### src/rtl/pll_reset_ctrl_pkg.sv
// Shared types and defaults for the PLL reset sequencer.
// The state encoding, default parameter values and counter sizing live here.
package pll_reset_ctrl_pkg;

  typedef enum logic [2:0] {
    RESET_PLL = 3'd0,
    WAIT_LOCK = 3'd1,
    STABLE    = 3'd2,
    RUN       = 3'd3,
    FAIL      = 3'd4
  } state_t;

  localparam int DEF_RST_PULSE_CYCLES    = 16;
  localparam int DEF_LOCK_TIMEOUT_CYCLES = 65536;
  localparam int DEF_LOCK_STABLE_CYCLES  = 1024;
  localparam int DEF_MAX_RETRIES         = 7;
  localparam int DEF_SYNC_STAGES         = 2;

  // The counter only ever needs to reach (largest count - 1).
  function automatic int cnt_width(input int a, input int b, input int c);
    int m;
    m = a;
    if (b > m) m = b;
    if (c > m) m = c;
    return (m < 2) ? 1 : $clog2(m);
  endfunction

endpackage

### src/rtl/pll_lock_sync.sv
// Multi-stage flip-flop synchronizer for a single asynchronous level.
// Clears to zero on the asynchronous active-low reset.
module pll_lock_sync #(
  parameter int STAGES = 2
) (
  input  logic i_clk,
  input  logic i_rst_n,
  input  logic i_d,
  output logic o_q
);

  logic [STAGES-1:0] r_sync;

  always_ff @(posedge i_clk or negedge i_rst_n) begin
    if (!i_rst_n) begin
      r_sync <= '0;
    end else begin
      r_sync <= {r_sync[STAGES-2:0], i_d};
    end
  end

  assign o_q = r_sync[STAGES-1];

endmodule

### src/rtl/pll_reset_ctrl.sv
// PLL reset sequencer: pulses pll_rst, waits for a stable lock with timeout and
// retries, then releases the downstream reset. Runs on the PLL reference clock.
module pll_reset_ctrl
  import pll_reset_ctrl_pkg::*;
#(
  parameter int RST_PULSE_CYCLES    = DEF_RST_PULSE_CYCLES,
  parameter int LOCK_TIMEOUT_CYCLES = DEF_LOCK_TIMEOUT_CYCLES,
  parameter int LOCK_STABLE_CYCLES  = DEF_LOCK_STABLE_CYCLES,
  parameter int MAX_RETRIES         = DEF_MAX_RETRIES,
  parameter int SYNC_STAGES         = DEF_SYNC_STAGES
) (
  input  logic       clkin1,
  input  logic       rst_n,
  input  logic       pll_lock,
  input  logic       soft_restart,
  output logic       pll_rst,
  output logic       sys_rst_n,
  output logic       locked,
  output logic       lock_lost,
  output logic       timeout_err,
  output logic [3:0] retry_count
);

  localparam int CNT_W = cnt_width(RST_PULSE_CYCLES, LOCK_TIMEOUT_CYCLES, LOCK_STABLE_CYCLES);
  localparam logic [CNT_W-1:0] RST_LAST     = CNT_W'(RST_PULSE_CYCLES - 1);
  localparam logic [CNT_W-1:0] TIMEOUT_LAST = CNT_W'(LOCK_TIMEOUT_CYCLES - 1);
  localparam logic [CNT_W-1:0] STABLE_LAST  = CNT_W'(LOCK_STABLE_CYCLES - 1);
  localparam logic [3:0]       RETRY_LIMIT  = 4'(MAX_RETRIES);

  state_t           r_state;
  state_t           w_next_state;
  logic [CNT_W-1:0] r_count;
  logic [CNT_W-1:0] w_next_count;
  logic             w_lock_s;
  logic             w_attempt_fail;
  logic [3:0]       w_retry_inc;
  logic [3:0]       w_next_retry;
  logic             w_next_lock_lost;
  logic             w_next_timeout;

  pll_lock_sync #(
    .STAGES(SYNC_STAGES)
  ) u_lock_sync (
    .i_clk  (clkin1),
    .i_rst_n(rst_n),
    .i_d    (pll_lock),
    .o_q    (w_lock_s)
  );

  // Outputs are decoded from the next state so they move on the same edge as the FSM.
  always_ff @(posedge clkin1 or negedge rst_n) begin
    if (!rst_n) begin
      r_state     <= RESET_PLL;
      r_count     <= '0;
      pll_rst     <= 1'b1;
      sys_rst_n   <= 1'b0;
      locked      <= 1'b0;
      lock_lost   <= 1'b0;
      timeout_err <= 1'b0;
      retry_count <= '0;
    end else begin
      r_state     <= w_next_state;
      r_count     <= w_next_count;
      pll_rst     <= (w_next_state == RESET_PLL) || (w_next_state == FAIL);
      sys_rst_n   <= (w_next_state == RUN);
      locked      <= (w_next_state == RUN);
      lock_lost   <= w_next_lock_lost;
      timeout_err <= w_next_timeout;
      retry_count <= w_next_retry;
    end
  end

  always_comb begin
    w_next_state     = r_state;
    w_next_count     = r_count;
    w_attempt_fail   = 1'b0;
    w_retry_inc      = retry_count + 4'd1;
    w_next_retry     = retry_count;
    w_next_lock_lost = lock_lost;
    w_next_timeout   = timeout_err;

    case (r_state)
      RESET_PLL: begin
        if (r_count == RST_LAST) w_next_state = WAIT_LOCK;
      end
      WAIT_LOCK: begin
        if (w_lock_s) w_next_state = STABLE;
        else if (r_count == TIMEOUT_LAST) w_attempt_fail = 1'b1;
      end
      STABLE: begin
        if (!w_lock_s) w_attempt_fail = 1'b1;
        else if (r_count == STABLE_LAST) w_next_state = RUN;
      end
      RUN: begin
        if (!w_lock_s) begin
          w_next_state     = RESET_PLL;
          w_next_lock_lost = 1'b1;
        end
      end
      FAIL: begin
        w_next_state = FAIL;
      end
      default: begin
        w_next_state = RESET_PLL;
      end
    endcase

    if (w_attempt_fail) begin
      w_next_retry = w_retry_inc;
      if (w_retry_inc == RETRY_LIMIT) begin
        w_next_state   = FAIL;
        w_next_timeout = 1'b1;
      end else begin
        w_next_state = RESET_PLL;
      end
    end

    // A restart request overrides everything, including staying parked in FAIL.
    if (soft_restart) begin
      w_next_state     = RESET_PLL;
      w_next_retry     = '0;
      w_next_lock_lost = 1'b0;
      w_next_timeout   = 1'b0;
    end

    if (soft_restart || (w_next_state != r_state)) begin
      w_next_count = '0;
    end else if ((r_state == RESET_PLL) || (r_state == WAIT_LOCK) || (r_state == STABLE)) begin
      w_next_count = r_count + CNT_W'(1);
    end
  end

endmodule

### config.mk
export PLATFORM = asap7
export DESIGN_NAME = pll_reset_ctrl
export DESIGN_NICKNAME = d
export VERILOG_FILES = /design/src/rtl/pll_reset_ctrl_pkg.sv /design/src/rtl/pll_lock_sync.sv /design/src/rtl/pll_reset_ctrl.sv
export SDC_FILE = /design/constraint.sdc
export NUM_CORES = 1
export LEC_CHECK = 0
export BUFFER_PORTS_ARGS = -buffer_cell BUFx2_ASAP7_75t_R
export CORE_UTILIZATION = 35
export CORNER = BC
export CTS_BUF_LIST = BUFx16f_ASAP7_75t_R
export DETAILED_ROUTE_END_ITERATION = 16
export GPL_TIMING_DRIVEN = 1
export PLACE_DENSITY = 0.61
export SLEW_MARGIN = 0
export SYNTH_ARGS = -nofsm -noshare
export SYNTH_HDL_FRONTEND = slang
export SYNTH_SLANG_ARGS = --single-unit
export TNS_END_PERCENT = 20
### constraint.sdc
# times in ps, capacitances in fF
create_clock -name clkin1 -period 200 [get_ports clkin1]
set_input_delay 60 -clock clkin1 [delete_from_list [all_inputs] [get_ports clkin1]]
set_output_delay 60 -clock clkin1 [all_outputs]
set_load 3 [all_outputs]
==> results of run 1 <==
[synth_stat cells (5+ instances only)]
library cell  count  area, um^2
AND2x2            7       0.612
AND3x1            7       0.612
AND3x2           10        1.02
BUFx2             6       0.437
DFFASRHQNx1      29        11.0
INVx1            14       0.612
NAND2x1           7       0.612
NOR2x1            5       0.437
OR3x1             9       0.787
OR4x1            10        1.02
XOR2x2           13        2.08
[power by group through the flow]
stage | Combinational [W] | Sequential (W) | Clock (W)
after floorplan | 0.0000175 | 0.000135 | 0
after global placement | 0.0000286 | 0.000134 | 0
after detailed placement | 0.0000288 | 0.000134 | 0
after CTS | 0.0000288 | 0.000132 | 0.000329
after global routing | 0.0000306 | 0.000132 | 0.000336
final | 0.0000287 | 0.000132 | 0.000326
[worst max-delay path, stage by stage (launching register included)]
cell and delay, ps:
DFFASRHQNx1 41, BUFx3 18, OR4x1 26, OR4x1 31, OAI22x1 15, BUFx3 18
AND4x2 28, XNOR2x2 21, AND2x2 14
[routing by layer]
layer  part of all wire [%]  wire length (um)  vias up
M1                        -                 -      623
M2                       43               174      870
M3                       48               193       46
M4                      6.2                25        8
M5                      2.0                 8        0
M6                        0                 0        0
M7                        0                 0        -
[final timing paths]
check	from	end	depth (start not counted)
setup / recovery	r_count[8]	retry_count[3]	8
hold / removal	pll_lock	u_lock_sync.r_sync[0]	1
setup reg to reg	r_count[8]	retry_count[3]	8
hold reg to reg	u_lock_sync.r_sync[0]	u_lock_sync.r_sync[1]	1
max in group asynchronous	rst_n	pll_rst	1
min in group asynchronous	rst_n	r_state[1]	1
[state kept, by name, summed over array words and instances (netlist names)]
name,count
r_count,16
retry_count,4
r_state,3
u_lock_sync.r_sync,2
lock_lost,1
locked,1
pll_rst,1
timeout_err,1
[what timing repair did]
item | 4_1_cts | 5_1_grt
hold buffers | 0 | 0
pin swaps | 23 | 8
setup endpoints to repair | 22 | 22
gates resized for setup | 1 | 0
setup buffers | 1 | 0
cloned | 1 | 0
[stage by stage]
stage	cells	hold slack (ps)	cell area, um^2	power, W
floorplan	177	30.8	24.3	0.000152
global placement	274	31.0	29.3	0.000163
detailed placement	274	31.6	29.3	0.000163
CTS	283	28.5	31.3	0.000491
global route	283	28.5	31.3	0.000499
finish	283	29.0	31.3	0.000487
[kinds of logic (layout without fill, tap and decap cells)]
logic type	after synthesis	after routing	share of synthesized area (%)
XOR/XNOR	17	18	11.9
AND/OR/NAND/NOR	69	69	29.0
other	1	29	0.190
buffers and inverters	21	68	5.19
flip-flops	29	29	47.7
AO/OA/AOI/OAI	12	12	6.01
[final cells by class]
cell class | count | area (um^2) | share of cell area [%]
clock buffers | 5 | 1.60 | 5.13
clock inverters | 2 | 0.102 | 0.326
inverters | 14 | 0.612 | 1.96
multi-input cells | 99 | 11.0 | 35.0
flip-flops and latches | 29 | 11.0 | 35.1
well taps | 58 | 1.69 | 5.41
tie cells | 29 | 1.27 | 4.05
repair buffers | 47 | 4.05 | 13.0
==> summary.txt, run 1 <==
Reg power frac - 27.2%
Final setup violation count - 22
CTS tree - done
# Max-Cap Violations - 0
final WL - 402 um
CTS H-tree lvls - 2
CP endpoint kind - flip-flop
fmax - 4380 MHz
synth-to-layout area growth - 35.8%
Die Y - 10.1 um
M2 usage - 12.0%
M3 usage - 10.5%
share of layout cells above drive strength 1 - 43.6%
Avg WL per Cell - 1.42 um
NetSw - 0.000116 W
Hold Crit Class - input port to flip-flop
clk_skew - 2.10 ps
TritonCTS Sinks - 29
Power Density - 15600 mW/mm^2
Vias per Instance - 5.47
Port Buf Inserts - 12
most frequent cells in the layout - 33 x BUFx3, 29 x DFFASRHQNx1, 29 x TIEHIx1
Post-synth ARST share - 100%
relative slew slack - 66.9%
commonest non-fill, non-tap cell in the layout - BUFx3
DRT antenna net count - 0
DRC - 0
Clk Tree Root Cell - BUFx16f
# fillers - 347
Worst-path clk slew - 8 ps
Nets - 229
Critical Path AT - 245 ps
Placeable Area - 63.0 um^2
first-pass GRT wire length - 677 um
max-slew violation count - 0
worst-skew pair later-pin latency - 31 ps
Initial Utilization - 36.6%
RSZ-0062 raised after global routing - yes
Final Cycle Share - 114%
Worst Max-Slew Pin Slew - 106 ps
type of origin of the critical path - flip-flop
LEAKAGE - 19.1 nW
Yosys cell types - 28
chip width - 10.1 um
synthesized netlist cell count - 149
Yosys Warn Count - 1
status - finished with violations
final setup TNS - -418 ps
P_int - 0.000371 W
HPWL Detailed - 295 um
Worst VDD drop - 4980 uV
worst setup margin - -28.4 ps
TritonCTS Buffers - 5
Fin. Hold Viols - 0
Net Sw Frac - 23.9%
flops & latches, synth - 29
logic gate share of total power - 5.9%
clock group share of total power - 66.9%
Bufs on Longest Clock Path - 2
sequential area share after synthesis - 47.7%
Main synth FF type - DFFASRHQNx1
total gr overflow - 0
CP max FO - 4
Worst Path Required - 216 ps
synthesized cell area - 23.0 um^2
Final Wtd Congestion - 0.506
pre-CTS setup slack - -42.9 ps
min Tclk post-route - 228 ps
vias in the first global route - 1478
initial drt markers - 26
violated checks - setup timing
ant diodes - 0
critical path class - flip-flop to flip-flop
Ports - 13
pin count of the biggest net entering global routing - 30
via count - 1547
Total Routing Usage GR - 5.36%
Final Util - 49.7%
1st-pass router iterations - 3
Rows - 29
DIE AREA - 102 um^2
R2R Setup Slk - -28 ps
Top Usage Layer GRT - M2
M4 Track Usage GR - 1.99%
Syn Area/Cell - 0.155 um^2
Power figures use the tool's default switching activity.
==> inputs of run 2 (changes only) <==
--- a/config.mk
+++ b/config.mk
@@ -15,5 +15,7 @@
 export SLEW_MARGIN = 0
 export SYNTH_ARGS = -nofsm -noshare
 export SYNTH_HDL_FRONTEND = slang
+export SYNTH_HIERARCHICAL = 1
+export SYNTH_MINIMUM_KEEP_SIZE = 0
 export SYNTH_SLANG_ARGS = --single-unit
 export TNS_END_PERCENT = 20
==> run 2 against run 1 <==
The flow still finishes with violations (setup timing). Via count rose by 0.65%. Design area fell by 0.37%. Total power fell by 0.17%. Combinational power rose by 2%. Cell count rose by 1.1%. Critical path type unchanged. Routed wire length fell by 5.5%. Non-clock buffer count rose by 7.
==> summary.txt, run 2 <==
first-pass GRT wire length - 664 um
worst setup margin - -22.0 ps
Crit Reg-Reg Endpoint - r_count[6]
Resized cells post-CTS - 0
critical path class - flip-flop to flip-flop
NetSw - 0.000115 W
R2R Setup Slk - -22 ps
Largest regs - r_count: 16 flops, retry_count: 4 flops, r_state: 3 flops
Die Y - 10.0 um
Reg power frac - 27.3%
synth-to-layout area growth - 38.7%
Rows - 29
Final Util - 50.2%
Main synth FF type - DFFASRHQNx1
Critical Path AT - 238 ps
Placeable Area - 62.2 um^2
CTS H-tree lvls - 2
relative slew slack - 70.4%
hold path depth - 1
RSZ-0062 raised after global routing - yes
min Tclk post-route - 222 ps
Fin. Hold Viols - 0
total gr overflow - 0
Yosys cell types - 28
pin count of the biggest net entering global routing - 30
Bufs on Longest Clock Path - 2
vias in the first global route - 1513
Clk Tree Root Cell - BUFx16f
max reg flops - 16
sequential area share after synthesis - 48.9%
# Max-Cap Violations - 0
DIE AREA - 100 um^2
dominant cell type by area after synthesis - DFFASRHQNx1
final WL - 380 um
hold path start - pll_lock
slowest CP cell - DFFASRHQNx1
status - finished with violations
CP max FO - 16
Synth top cells by count - 29 x DFFASRHQNx1, 14 x INVx1, 12 x OR3x1
Worst-path clk slew - 7 ps
chip width - 10.0 um
# hold bufs at CTS - 0
violated checks - setup timing
clk_skew - 2.55 ps
Final Wtd Congestion - 0.531
synthesized cell area - 22.5 um^2
Final Power - 0.000486 W
HPWL Detailed - 288 um
Yosys Warn Count - 33
Ports - 13
fmax - 4500 MHz
Most flops, register - r_count
Syn Area/Cell - 0.154 um^2
Vias per Instance - 5.44
P_int - 0.000371 W
TritonCTS Sinks - 29
Power Density - 15600 mW/mm^2
DRC - 0
Hold Crit Class - input port to flip-flop
share of layout cells above drive strength 1 - 43.0%
clock group share of total power - 66.7%
Hold WS - 29.2 ps
WP buf/inv - 1
Port Buf Inserts - 12
delay-heaviest family, CP - simple AND/OR/NAND/NOR gates
WHS Endpoint - u_lock_sync/r_sync[0]
most frequent cells in the layout - 40 x BUFx3, 29 x DFFASRHQNx1, 29 x TIEHIx1
Post-synth ARST share - 100%
type of origin of the critical path - flip-flop
Worst VDD drop - 6970 uV
Nets - 232
DRT antenna net count - 0
flops & latches, synth - 29
1st-pass router iterations - 4
ant diodes - 0
via count - 1557
synthesized netlist cell count - 146
Multi-input gate area - 10.1 um^2
logic gate share of total power - 6.0%
LEAKAGE - 19.1 nW
commonest non-fill, non-tap cell in the layout - BUFx3
reg2reg path depth - 7
Final setup violation count - 21
max incr delay on CP - 42 ps
Net Sw Frac - 23.6%
CP endpoint kind - flip-flop
critical-path cell list - OR3x1, OR5x1, OAI21x1, AO22x2, XNOR2x1, BUFx6f, AND4x2
worst-skew pair later-pin latency - 32 ps
cell with the most instances after synthesis - DFFASRHQNx1
Avg WL per Cell - 1.33 um
Worst Max-Slew Pin Slew - 94.6 ps
max-slew violation count - 0
Sequential Area - 11.0 um^2
initial drt markers - 49
Synth area leaders - DFFASRHQNx1 49%, OR3x1 4.7%, NAND2x1 4.3%, XOR2x2 4.3%, AND3x2 3.6%
Initial Utilization - 36.1%
Total Routing Usage GR - 5.27%
# fillers - 313
start of the worst register-to-register path - r_count[13]
TritonCTS Buffers - 5
Worst Path Required - 216 ps
Final Cycle Share - 111%
post-synth top area share - 48.9%
CTS tree - done
[run 2: changes by cell type after synthesis, sizes merged, moves of 2 or more]
| cell | previous run | this run |
|---|---|---|
| AND2 | 7 | 3 |
| AND3 | 17 | 12 |
| AND4 | 5 | 9 |
| AOI21 | 2 | 4 |
| INV | 14 | 16 |
| NAND2 | 7 | 11 |
| OAI21 | 4 | 6 |
| OR2 | 5 | 3 |
| OR3 | 9 | 12 |
| OR4 | 10 | 6 |
| OR5 | 2 | 5 |
| XNOR2 | 4 | 6 |
| XOR2 | 13 | 6 |
[run 2: layout make-up]
cell class | instances | share of cell area, %
Clock buffer | 5 | 5.15
Tie cell | 29 | 4.07
Tap cell | 58 | 5.43
Timing Repair Buffer | 54 | 15.0
Multi-Input combinational cell | 93 | 32.4
Clock inverter | 2 | 0.327
Inverter | 16 | 2.43
Sequential cell | 29 | 35.3
[run 2: cells by family (layout without fill, tap and decap cells)]
| kind of cell | after synthesis | count (layout) | share of synthesized area (%) |
|---|---|---|---|
| simple gates | 66 | 66 | 28.6 |
| other cells | 2 | 29 | 0.389 |
| flops | 29 | 29 | 48.9 |
| buf+inv | 22 | 77 | 5.78 |
| xor+xnor | 12 | 12 | 8.63 |
| compound gates | 15 | 15 | 7.66 |
[run 2: power by group through the flow]
stage	combinational (W)	clock [W]	sequential (W)
2_1_floorplan	0.0000170	0	0.000135
3_3_place_gp	0.0000283	0	0.000135
3_5_place_dp	0.0000284	0	0.000135
4_1_cts	0.0000284	0.000328	0.000133
5_1_grt	0.0000313	0.000336	0.000133
6_report	0.0000294	0.000324	0.000133
[run 2: how the worst max path moves through the flow]
stage                      from     endpoint  cells past startpoint
finish              r_count[13]   r_count[6]                      7
global route         r_count[0]   r_count[3]                      7
CTS                 r_count[13]   r_count[6]                      7
detailed placement   r_count[7]   r_count[1]                      7
global placement    r_count[13]   r_count[1]                      7
floorplan            r_count[5]  r_count[11]                      7
[run 2: timing repair]
item,4_1_cts,5_1_grt
setup buffers,2,1
pin swaps,11,6
setup endpoints to repair,22,22
gates cloned,0,0
[run 2: metal layers]
layer | up-vias | GRT usage, % | wire length [um]
M7 | - | 0 | 0
M6 | 0 | 0 | 0
M5 | 0 | 2.21 | 13
M4 | 13 | 1.84 | 24
M3 | 60 | 9.65 | 180
M2 | 851 | 12.2 | 161
M1 | 633 | - | -
[run 2: stage by stage]
step | instance area [um^2] | TNS (ps) | instances | setup WS, ps
2_1_floorplan | 23.6 | -500 | 173 | -35.9
3_3_place_gp | 29.2 | -302 | 276 | -19.4
3_5_place_dp | 29.2 | -339 | 276 | -21.5
4_1_cts | 31.1 | -329 | 285 | -21.9
5_1_grt | 31.2 | -455 | 286 | -28.5
6_report | 31.2 | -325 | 286 | -22.0
==> inputs of run 3 (changes only) <==
--- a/config.mk
+++ b/config.mk
@@ -8,7 +8,7 @@
 export BUFFER_PORTS_ARGS = -buffer_cell BUFx2_ASAP7_75t_R
 export CORE_UTILIZATION = 35
 export CORNER = BC
-export CTS_BUF_LIST = BUFx16f_ASAP7_75t_R
+export CTS_BUF_LIST = BUFx8_ASAP7_75t_R BUFx16f_ASAP7_75t_R
 export DETAILED_ROUTE_END_ITERATION = 16
 export GPL_TIMING_DRIVEN = 1
 export PLACE_DENSITY = 0.61
==> run 3 against run 2 <==
The run still ends with setup timing unresolved. Clock power fell by 35%. Register-to-register slack is essentially flat. Utilization fell by 0.84 points. Global-route usage down 0.10 points. Sequential share of layout area grew 0.60 points. First-iteration DRC count fell by 29%. Sequential power about the same. Largest power group unchanged. Die area is the same.
==> summary.txt, run 3 (synthesized netlist as in run 2, its figures left out) <==
status - finished with violations
violated checks - setup timing
TritonCTS Sinks - 29
Fin. Hold Viols - 0
initial drt markers - 35
commonest non-fill, non-tap cell in the layout - BUFx3
Total Routing Usage GR - 5.17%
clock group share of total power - 56.8%
relative slew slack - 69.6%
Worst-path clk slew - 10 ps
Avg WL per Cell - 1.32 um
Bufs on Longest Clock Path - 2
start of the worst register-to-register path - r_count[0]
Final Wtd Congestion - 0.531
Reg power frac - 35.6%
synth-to-layout area growth - 36.4%
Placeable Area - 62.2 um^2
Critical Path AT - 242 ps
# hold bufs at CTS - 0
share of layout cells above drive strength 1 - 43.2%
hold path start - pll_lock
TritonCTS Buffers - 5
Die Y - 10.0 um
Ports - 13
worst setup margin - -21.4 ps
DIE AREA - 100 um^2
# Max-Cap Violations - 0
Final Util - 49.3%
most frequent cells in the layout - 41 x BUFx3, 29 x DFFASRHQNx1, 29 x TIEHIx1
final WL - 380 um
via count - 1536
CP max FO - 16
pin count of the biggest net entering global routing - 30
DRC - 0
ant diodes - 0
Worst Path Required - 221 ps
max-slew violation count - 0
Clk Tree Root Cell - BUFx8
critical path class - flip-flop to flip-flop
Port Buf Inserts - 12
type of origin of the critical path - flip-flop
DRT antenna net count - 0
Nets - 233
HPWL Detailed - 288 um
Net Sw Frac - 25.3%
worst-skew pair later-pin latency - 35 ps
Final Cycle Share - 111%
min Tclk post-route - 221 ps
P_int - 0.000277 W
Crit. Startpoint - r_count[0]
Most flops, register - r_count
1st-pass router iterations - 3
NetSw - 0.0000940 W
CTS H-tree lvls - 2
Final setup violation count - 21
Vias per Instance - 5.35
Worst Max-Slew Pin Slew - 97.3 ps
total gr overflow - 0
vias in the first global route - 1505
Rows - 29
Hold Crit Class - input port to flip-flop
placed cell count - 276
LEAKAGE - 18.6 nW
logic gate share of total power - 7.7%
clk_skew - 1.59 ps
Largest regs - r_count: 16 flops, retry_count: 4 flops, r_state: 3 flops
final non-filler cell total - 287
Worst VDD drop - 3990 uV
chip width - 10.0 um
Initial Utilization - 36.1%
CTS tree - done
fmax - 4520 MHz
RSZ-0062 raised after global routing - yes
CP endpoint kind - flip-flop
max reg flops - 16
first-pass GRT wire length - 658 um
Power Density - 12100 mW/mm^2
run 3: changes by cell type in the layout (fill, tap and decap cells not counted):
cell     before  now
INVx2         1    0
BUFx16f       5    0
BUFx3        40   41
BUFx8         0    6
run 3: worst paths after layout:
kind,end,slack (ps),cells after the start
worst max-delay path,r_count[3],-21,7
worst min-delay path,u_lock_sync/r_sync[0],24,1
worst max register to register,r_count[3],-21,7
worst min register to register,u_lock_sync/r_sync[1],35,1
max in group asynchronous,pll_rst,121,1
min in group asynchronous,r_state[1],40,1
run 3: stage by stage:
| stage | cell area (um^2) | setup slack, ps | power [W] | hold WS [ps] | setup TNS (ps) |
|---|---|---|---|---|---|
| floorplan | 23.6 | -35.9 | 0.000152 | 34.2 | -500 |
| global placement | 29.2 | -19.4 | 0.000163 | 34.4 | -302 |
| detailed placement | 29.2 | -21.5 | 0.000163 | 34.6 | -339 |
| CTS | 30.5 | -21.3 | 0.000375 | 23.5 | -321 |
| global route | 30.6 | -27.4 | 0.000383 | 22.6 | -435 |
| finish | 30.6 | -21.4 | 0.000371 | 24.3 | -310 |
run 3: area by class of cell:
| class | instances | area, um^2 |
|---|---|---|
| tap | 58 | 1.69 |
| clock buffer | 6 | 1.05 |
| tie | 29 | 1.27 |
| fill | 324 | 31.5 |
| timing repair buffer | 55 | 4.75 |
| clock inverter | 1 | 0.0437 |
| inverter | 16 | 0.758 |
| sequential | 29 | 11.0 |
| multi-input combinational | 93 | 10.1 |
run 3: timing repair:
item / CTS / global route
endpoints found under the setup margin: 22 / 22
setup buffers: 2 / 2
resized for setup: 0 / 0
pin swaps: 10 / 7
run 3: power by group through the flow:
stage / registers, W / clock network [W] / logic [W]
floorplan: 0.000135 / 0 / 0.0000170
global placement: 0.000135 / 0 / 0.0000283
detailed placement: 0.000135 / 0 / 0.0000284
CTS: 0.000132 / 0.000215 / 0.0000284
global route: 0.000132 / 0.000221 / 0.0000302
finish: 0.000132 / 0.000211 / 0.0000284
run 3: metal layers:
metal	track usage, %	share of wire (%)	wire length (um)	vias up
M1	-	-	-	634
M2	12.1	43	164	844
M3	9.55	48	182	46
M4	1.96	5.8	22	12
M5	1.70	2.6	10	0
M6	0	0	0	0
M7	0	0	0	-
run 3: worst max-delay path, stage by stage, from the launching register on:
cell         delay (ps)
DFFASRHQNx1          42
OR4x1                38
OR3x1                28
OAI21x1              12
AO22x2               22
XNOR2x1              18
BUFx6f               19
AND4x2               26
